<file path="config.mk">
export PLATFORM = asap7
export DESIGN_NAME = sm83_fetch
export DESIGN_NICKNAME = d
export VERILOG_FILES = /design/src/rtl/sm83_fetch.sv
export SDC_FILE = /design/constraint.sdc
export NUM_CORES = 1
export LEC_CHECK = 0
export BUFFER_PORTS_ARGS = -buffer_cell BUFx2_ASAP7_75t_R
export CORE_ASPECT_RATIO = 1.2
export CORE_MARGIN = 1
export CORE_UTILIZATION = 35
export CORNER = BC
export DETAILED_ROUTE_END_ITERATION = 6
export PLACE_DENSITY = 0.54
export SLEW_MARGIN = 5
export SYNTH_ARGS = -nofsm -noshare
export SYNTH_HDL_FRONTEND = slang
export SYNTH_SLANG_ARGS = --single-unit
</file>
<file path="constraint.sdc">
# times in ps, capacitances in fF
create_clock -name clk -period 325 [get_ports clk]
set_clock_uncertainty 10 [all_clocks]
set_input_delay 16.25 -clock clk [delete_from_list [all_inputs] [get_ports clk]]
set_output_delay 16.25 -clock clk [all_outputs]
set_load 5 [all_outputs]
</file>
<file path="src/rtl/sm83_fetch.sv">
// SM83 instruction fetch stage.
// Pulls opcode bytes from the memory bus at PC and follows the 0xCB prefix.
// Collects 0..2 immediate bytes and presents one instruction record to
// decode/execute over a valid/ready handshake. Execute redirects PC with pc_load.
// Optional feature macro: SM83_HALT_BUG_EN (HALT-bug PC freeze on the next opcode).
module sm83_fetch #(
  parameter logic [15:0] RESET_PC = 16'h0000
) (
  input  logic        clk,
  input  logic        rst_n,
  output logic        mem_req,
  output logic [15:0] mem_addr,
  input  logic [7:0]  mem_rdata,
  input  logic        mem_ack,
  input  logic        pc_load,
  input  logic [15:0] pc_load_val,
  input  logic        halt_bug,
  output logic        instr_valid,
  input  logic        instr_ready,
  output logic [7:0]  instr_op,
  output logic        instr_cb,
  output logic [15:0] instr_imm,
  output logic [1:0]  instr_imm_len,
  output logic        instr_illegal,
  output logic [15:0] instr_pc,
  output logic [15:0] pc_next
);

  typedef enum logic [2:0] {StOp, StCb, StImmLo, StImmHi, StHold} state_e;

  state_e      state_q, state_d;
  logic [15:0] pc_q, pc_d;
  logic [7:0]  op_q, op_d;
  logic        cb_q, cb_d;
  logic [15:0] imm_q, imm_d;
  logic [1:0]  len_q, len_d;
  logic        illegal_q, illegal_d;
  logic [15:0] ipc_q, ipc_d;
  logic        halt_skip;

  // Immediate byte count for an unprefixed opcode.
  function automatic logic [1:0] imm_len_of(input logic [7:0] op);
    unique case (op)
      8'h06, 8'h0E, 8'h16, 8'h1E, 8'h26, 8'h2E, 8'h36, 8'h3E,
      8'h10, 8'h18, 8'h20, 8'h28, 8'h30, 8'h38,
      8'hC6, 8'hCE, 8'hD6, 8'hDE, 8'hE6, 8'hEE, 8'hF6, 8'hFE,
      8'hE0, 8'hF0, 8'hE8, 8'hF8:                               imm_len_of = 2'd1;
      8'h01, 8'h11, 8'h21, 8'h31, 8'h08,
      8'hC2, 8'hC3, 8'hCA, 8'hD2, 8'hDA,
      8'hC4, 8'hCC, 8'hCD, 8'hD4, 8'hDC, 8'hEA, 8'hFA:          imm_len_of = 2'd2;
      default:                                                  imm_len_of = 2'd0;
    endcase
  endfunction

  // Unused holes in the unprefixed opcode map.
  function automatic logic is_illegal(input logic [7:0] op);
    unique case (op)
      8'hD3, 8'hDB, 8'hDD, 8'hE3, 8'hE4, 8'hEB,
      8'hEC, 8'hED, 8'hF4, 8'hFC, 8'hFD:        is_illegal = 1'b1;
      default:                                  is_illegal = 1'b0;
    endcase
  endfunction

`ifdef SM83_HALT_BUG_EN
  logic halt_q, halt_d;

  // One-shot HALT-bug flag: armed by the pulse, spent on the next opcode byte.
  always_comb begin
    halt_d = halt_q;
    if (pc_load) begin
      halt_d = 1'b0;
    end else if (halt_bug) begin
      halt_d = 1'b1;
    end else if (state_q == StOp && mem_ack) begin
      halt_d = 1'b0;
    end
  end

  // HALT-bug flag register.
  always_ff @(posedge clk or negedge rst_n) begin
    if (!rst_n) begin
      halt_q <= 1'b0;
    end else begin
      halt_q <= halt_d;
    end
  end

  assign halt_skip = halt_q;
`else
  logic unused_halt_bug;
  assign unused_halt_bug = halt_bug;
  assign halt_skip       = 1'b0;
`endif

  // Next-state, PC advance and record assembly; redirect overrides everything.
  always_comb begin
    state_d   = state_q;
    pc_d      = pc_q;
    op_d      = op_q;
    cb_d      = cb_q;
    imm_d     = imm_q;
    len_d     = len_q;
    illegal_d = illegal_q;
    ipc_d     = ipc_q;
    if (pc_load) begin
      // A same-cycle ack is dropped; the partial record is abandoned.
      pc_d    = pc_load_val;
      state_d = StOp;
    end else begin
      unique case (state_q)
        StOp: begin
          if (mem_ack) begin
            ipc_d = pc_q;
            pc_d  = halt_skip ? pc_q : pc_q + 16'd1;
            if (mem_rdata == 8'hCB) begin
              state_d = StCb;
            end else begin
              op_d      = mem_rdata;
              cb_d      = 1'b0;
              imm_d     = 16'h0000;
              len_d     = imm_len_of(mem_rdata);
              illegal_d = is_illegal(mem_rdata);
              state_d   = (imm_len_of(mem_rdata) == 2'd0) ? StHold : StImmLo;
            end
          end
        end
        StCb: begin
          if (mem_ack) begin
            pc_d      = pc_q + 16'd1;
            op_d      = mem_rdata;
            cb_d      = 1'b1;
            imm_d     = 16'h0000;
            len_d     = 2'd0;
            illegal_d = 1'b0;
            state_d   = StHold;
          end
        end
        StImmLo: begin
          if (mem_ack) begin
            pc_d       = pc_q + 16'd1;
            imm_d[7:0] = mem_rdata;
            state_d    = (len_q == 2'd2) ? StImmHi : StHold;
          end
        end
        StImmHi: begin
          if (mem_ack) begin
            pc_d        = pc_q + 16'd1;
            imm_d[15:8] = mem_rdata;
            state_d     = StHold;
          end
        end
        StHold: begin
          if (instr_ready) begin
            state_d = StOp;
          end
        end
        default: state_d = StOp;
      endcase
    end
  end

  // State, PC and record registers.
  always_ff @(posedge clk or negedge rst_n) begin
    if (!rst_n) begin
      state_q   <= StOp;
      pc_q      <= RESET_PC;
      op_q      <= 8'h00;
      cb_q      <= 1'b0;
      imm_q     <= 16'h0000;
      len_q     <= 2'd0;
      illegal_q <= 1'b0;
      ipc_q     <= 16'h0000;
    end else begin
      state_q   <= state_d;
      pc_q      <= pc_d;
      op_q      <= op_d;
      cb_q      <= cb_d;
      imm_q     <= imm_d;
      len_q     <= len_d;
      illegal_q <= illegal_d;
      ipc_q     <= ipc_d;
    end
  end

  // Bus request and record presentation.
  always_comb begin
    mem_req       = (state_q != StHold);
    mem_addr      = pc_q;
    instr_valid   = (state_q == StHold);
    instr_op      = op_q;
    instr_cb      = cb_q;
    instr_imm     = imm_q;
    instr_imm_len = len_q;
    instr_illegal = illegal_q;
    instr_pc      = ipc_q;
    pc_next       = pc_q;
  end

endmodule

</file>
==> run_results.csv, run 1 <==
group,metric,value,unit
power,swShare,0.3692,
timing,hold_viol_final,0,
routing,viasPerCell,5.944,
global_routing,grt_pass1_vias,4019,
cells_and_area,mostFrequentLayoutCell,"BUFx2",
power,power_density,12300,mW/mm^2
global_routing,busiest_layer,"M2",
synthesis,syn_area,52.17,um^2
cells_and_area,antenna_cells,0,
power,ir_worst_vdd,5.622,mV
status,status,"finished clean",
clocking,cts_buffer_depth,2,
worst_setup_path,timing.rr.start,"mem_addr[0]",
clocking,cts-resized-gates,0,
power,combPwrFrac,0.378,
clocking,clock_latency,46,ps
global_routing,grt_overflow,0,
routing,antenna_left,0,
floorplanning,die_area,202.1,um^2
clocking,clk_pin_slew,15,ps
timing,setup_slack,60.09,ps
timing,setup_viol,0,
global_routing,grt_pass1_wl,1.903,mm
routing,drc,0,
synthesis,synth.distinct_cells,31,
power,p_sw,315.1,uW
min_path,hold_class,"input pin to async pin",
synthesis,synth_seq_cells,63,
place,portBuffers,106,
floorplanning,initial_core_util,0.3562,
floorplanning,die_x,13.14,um
clocking,cts_max_level,3,
cells_and_area,nets,629,
cells_and_area,drive_gt1_frac,0.4452,
timing,rsz0062_at_grt,"no",
routing,first_pass_iters,2,
routing,dr_total_vias,4161,
global_routing,gr-usage-m3,0.1483,
floorplanning,core-area,146.5,um^2
timing,period_share,0.8151,
global_routing,grt.total_usage,0.07350,
worst_setup_path,r2r_cells,6,
timing,setup_tns,0,ps
synthesis,synth_warnings,1,
global_routing,grt.m2_usage,0.1532,
worst_setup_path,r2r_setup_slack,60,ps
worst_setup_path,cp-startpoint,"mem_addr[0]",
global_routing,m4_usage,0.02586,
worst_setup_path,required,347,ps
worst_setup_path,critPathKind,"register to register",
timing,worstMarginPinSlew,214.4,ps
clocking,clkSinkCount,63,
worst_setup_path,crit_path_max_fanout,11,
cells_and_area,syn2layout_area_growth,32.98,%
clocking,cts_root_buf,"BUFx4",
cells_and_area,fillers,826,
routing,wl_per_cell,1.674,um
floorplanning,row_count,49,
timing,max-slew-margin-rel,0.3299,
worst_setup_path,r2r-end,"mem_addr[9]",
synthesis,postSynthCellCount,388,
global_routing,grt_max_degree,64,
worst_setup_path,cp-end-kind,"register",
place,dp_hpwl,857.1,um
clocking,cts_post_setup_buffers_inserted,0,
power,p_leak,0.03482,uW
floorplanning,die_h,15.37,um
timing,period_minus_slack,264.9,ps
power,p_seq_frac,0.358,
clocking,cts_buffers,9,
clocking,cts_tree,"done",
flow_run,drv_cap,0,
synthesis,yosysSeqAreaShare,0.4578,
timing,final-max-slew-violation-count,0,
worst_setup_path,worstPathArrival,287,ps
place,gp_congestion,0.5242,
cells_and_area,mostFrequentLayoutCells,"BUFx2 (174), INVx1 (76), DFFASRHQNx1 (63), TIEHIx1 (63), OA21x2 (45)",
floorplanning,ioPinCount,108,
routing,drt-total-wl,1.172,mm
worst_setup_path,crit_end,"mem_addr[9]",
place,pre_cts_ws,76.82,ps
synthesis,avgSynthCellArea,0.1345,um^2
power,p_int,538.3,uW
routing,first_iter_violations,69,
worst_setup_path,worstSetupStartpointType,"register",
timing,max_clock_freq,3.775,GHz
power,pwr-share-clk,0.264,
-- synthesized netlist by cell type (all sizes together) --
master,number,area share
AND5,3,0.0067
INV,76,0.064
BUF,38,0.056
AO21,9,0.015
NOR2,15,0.025
OR4,18,0.036
OR3,19,0.035
AOI21,3,0.0067
XOR2,2,0.0061
TIEHI,1,0.00084
AO22,1,0.0025
OA211,4,0.0089
NAND2,24,0.040
OAI21,16,0.036
AO32,11,0.025
AND2,3,0.0050
OA22,1,0.0028
AND3,7,0.012
OR2,10,0.017
OR5,3,0.0067
OAI22,2,0.0056
AND4,3,0.0059
DFFASRHQN,63,0.46
AOI221,1,0.0039
OA21,45,0.088
XNOR2,10,0.032
-- cell families after synthesis --
logic type / synth area share
and+or+nand+nor: 0.1895
DFF: 0.4578
AOI/OAI and AO/OA: 0.1940
buffers and inverters: 0.1199
other: 0.0008385
xor gates and xnor gates: 0.03801
-- layout make-up --
type	instances	area [um^2]	share of cell area
sequential	63	23.88	0.3443
multi-input combinational	210	21.99	0.3169
timing repair buffer	176	12.87	0.1856
inverter	76	3.324	0.04792
tap	98	2.858	0.04119
tie	63	2.756	0.03972
clock buffer	14	1.691	0.02438
-- power groups by stage --
stage	Combinational (uW)	Sequential, uW	Clock, uW
floorplan	240	304	0
global placement	302	311	0
detailed placement	303	312	0
CTS	326	306	229
global route	338	308	238
finish	323	306	225
-- critical path, stage by stage (launching register included) --
cell and delay (ps):
DFFASRHQNx1 61, OR5x1 45, OR4x2 47, OR3x4 37, XNOR2x2 21, OA21x2 14
BUFx2 13
-- layer usage --
| layer | vias to the layer above | share of wire | wire length [um] |
|---|---|---|---|
| M1 | 1615 | - | - |
| M2 | 2265 | 0.39 | 456 |
| M3 | 219 | 0.48 | 564 |
| M4 | 62 | 0.079 | 93 |
| M5 | 0 | 0.049 | 58 |
| M6 | 0 | 0 | 0 |
| M7 | - | 0 | 0 |
-- sequential cells by signal, summed over array words and instances (netlist names) --
name	count
instr_illegal	1
instr_imm_len	2
mem_addr	16
instr_pc	16
instr_imm	16
instr_op	8
instr_cb	1
state_q	3
-- metrics by stage --
step,hold WS [ps],power (uW),std cells,util,area (um^2)
2_1_floorplan,-10.65,544.4,450,-,54.88
3_3_place_gp,22.42,613.2,619,0.4288,62.80
3_5_place_dp,22.59,614.6,619,0.4288,62.80
4_1_cts,1.197,861.1,700,0.4737,69.37
5_1_grt,1.516,883.7,700,0.4737,69.37
6_report,2.257,853.4,700,0.4737,69.37
-- how the worst min path moves through the flow --
stage	start	end	cells past startpoint
6_report	rst_n	instr_pc[13]	1
5_1_grt	instr_ready	state_q[1]	5
4_1_cts	instr_ready	state_q[1]	5
3_5_place_dp	pc_load_val[4]	mem_addr[4]	2
3_3_place_gp	pc_load_val[4]	mem_addr[4]	2
2_1_floorplan	rst_n	instr_cb	0
-- what timing repair did --
item                                    in CTS  in global routing
hold endpoints to repair                    41                  0
hold buffers                                67                  0
endpoints found under the setup margin       0                  0
Note: power is estimated with default switching activity, not from simulation.
==> run 2, diff against run 1 <==
clock period = 260 ps   (was 325 ps; I/O delays follow)
==> run 2 against run 1 <==
  * Die area unchanged
  * Critical path type unchanged
  * Largest power group unchanged
  * Sequential power is 22% higher
  * Cell count is 1.9% higher
  * Global-route usage grew 0.060 points
  * Routed wire length increased by 2.1%
  * Utilization is 0.75 points higher
  * Setup slack worse by 46 ps
  * Count of clock-buffer cells in the layout shrank 1
  * Flip-flop and latch count stayed put
  * Sequential share of layout area down 0.53 points
  * Register-to-register slack got worse by 46 ps
==> run_results.csv, run 2 (synthesis gave the netlist of run 1 again) <==
group,metric,value,unit
status,status,"finished clean",
worst_setup_path,slowest_stage,"DFFASRHQNx1",
clocking,cts_post_setup_buffers_inserted,0,
cells_and_area,drive_gt1_frac,0.4569,
clocking,clock_latency,46,ps
timing,max_clock_freq,4.072,GHz
routing,wl_m4,82,um
clocking,cts_root_buf,"BUFx4",
power,ir_worst_vdd,6.544,mV
place,pre_cts_ws,25.47,ps
global_routing,grt_max_degree,33,
timing,setup_tns,0,ps
timing,final-max-slew-violation-count,0,
timing,hold_viol_final,0,
flow_run,drv_cap,0,
timing,period_minus_slack,245.6,ps
timing,max-slew-margin-rel,0.6320,
timing,setup_viol,0,
power,p_leak,0.03559,uW
clocking,clk_pin_slew,15,ps
cells_and_area,antenna_cells,0,
floorplanning,row_count,49,
power,p_seq_frac,0.347,
worst_setup_path,worstPathArrival,269,ps
floorplanning,die_h,15.37,um
cells_and_area,fillers,833,
place,portBuffers,106,
routing,viasPerCell,5.892,
worst_setup_path,worstSetupStartpointType,"register",
clocking,cts_buffers,9,
power,power_density,15300,mW/mm^2
timing,worstMarginPinSlew,117.8,ps
worst_setup_path,worstPathCellList,"NAND2x1 -> OR5x1 -> XNOR2x2 -> NAND2x1 -> OA21x2 -> BUFx2",
routing,first_pass_iters,3,
routing,antenna_left,0,
global_routing,grt_overflow,0,
power,swShare,0.3743,
worst_setup_path,critical_path.max_stage_delay,63,ps
clocking,cts_max_level,3,
floorplanning,ioPinCount,108,
routing,dr_total_vias,4201,
cells_and_area,mostFrequentLayoutCells,"BUFx2 (178), INVx1 (76), DFFASRHQNx1 (63), TIEHIx1 (63), OA21x2 (45)",
power,p_sw,403.6,uW
worst_setup_path,critPathKind,"register to register",
worst_setup_path,crit_path_max_fanout,15,
place,dp_hpwl,885.8,um
routing,m3_length,589,um
cells_and_area,mostFrequentLayoutCell,"BUFx2",
global_routing,grt_pass1_vias,4032,
routing,first_iter_violations,62,
floorplanning,die_area,202.1,um^2
routing,drc,0,
routing,drt-total-wl,1.197,mm
global_routing,grt.total_usage,0.07410,
worst_setup_path,r2r_setup_slack,14,ps
cells_and_area,syn2layout_area_growth,35.08,%
power,combPwrFrac,0.389,
worst_setup_path,cp-end-kind,"register",
worst_setup_path,required,283,ps
timing,rsz0062_at_grt,"no",
global_routing,grt_pass1_wl,1.926,mm
routing,wl_per_cell,1.679,um
routing,wl_m2,469,um
cells_and_area,nets,641,
timing,period_share,0.9446,
clocking,cts_tree,"done",
power,p_int,674.7,uW
clocking,cts_buffer_depth,2,
worst_setup_path,cpMostUsedCell,"NAND2x1",
floorplanning,core-area,146.5,um^2
floorplanning,initial_core_util,0.3562,
place,gp_congestion,0.5173,
timing,setup_slack,14.39,ps
min_path,hold_class,"input pin to register",
floorplanning,die_x,13.14,um
power,pwr-share-clk,0.264,
clocking,clkSinkCount,63,
## run 2: repair_timing
item / CTS / global route
hold endpoints to repair: 76 / 0
hold buffers: 71 / 0
gates resized for setup: 0 / 0
## run 2: power by group through the flow
stage	logic, uW	registers, uW	clock network (uW)
6_report	420	374	284
5_1_grt	439	377	300
4_1_cts	423	375	289
3_5_place_dp	394	382	0
3_3_place_gp	393	382	0
2_1_floorplan	300	380	0
## run 2: per-layer routing
metal	global-route usage	part of all wire	vias up
M1	-	-	1639
M5	0.03022	0.046	0
M7	0	0	-
M4	0.02278	0.069	61
M3	0.1507	0.49	223
M2	0.1577	0.39	2278
M6	0	0	0
## run 2: per-stage QoR
stage                     instance area (um^2)    util  power (uW)  hold slack [ps]  cells
final                                    70.47  0.4811        1078            1.892    713
after global routing                     70.47  0.4811        1116           0.7717    713
after CTS                                70.47  0.4811        1087           0.3525    713
after detailed placement                 63.55  0.4339       776.1            19.50    627
after global placement                   63.55  0.4339       774.4            19.15    627
after floorplan                          54.88       -       680.5           -13.90    450
## run 2: final timing paths
path | cells past startpoint | to | start
max | 6 | mem_addr[4] | state_q[2]
min | 4 | instr_imm_len[0] | mem_rdata[0]
max reg2reg | 6 | mem_addr[4] | state_q[2]
min reg2reg | 1 | instr_imm[12] | instr_imm[12]
max in group asynchronous | 5 | instr_imm[9] | rst_n
min in group asynchronous | 5 | mem_addr[0] | rst_n
## run 2: cell type report
type                    instances  area (um^2)  area share
flip-flops and latches         63        23.88      0.3389
multi-input cells             210        21.99      0.3120
repair buffers                188        13.92      0.1976
inverters                      76        3.324     0.04718
well taps                      98        2.858     0.04055
tie cells                      63        2.756     0.03911
clock buffers                  13        1.575     0.02235
clock inverters                 2       0.1604    0.002276
## run 2: critical path, delay by kind of cell, from the launching register on
family	cells	cell delay, ps
and+or+nand+nor	3	100
buffers and inverters	1	12
AOI/OAI and AO/OA	1	17
DFF	1	63
xor gates and xnor gates	1	27
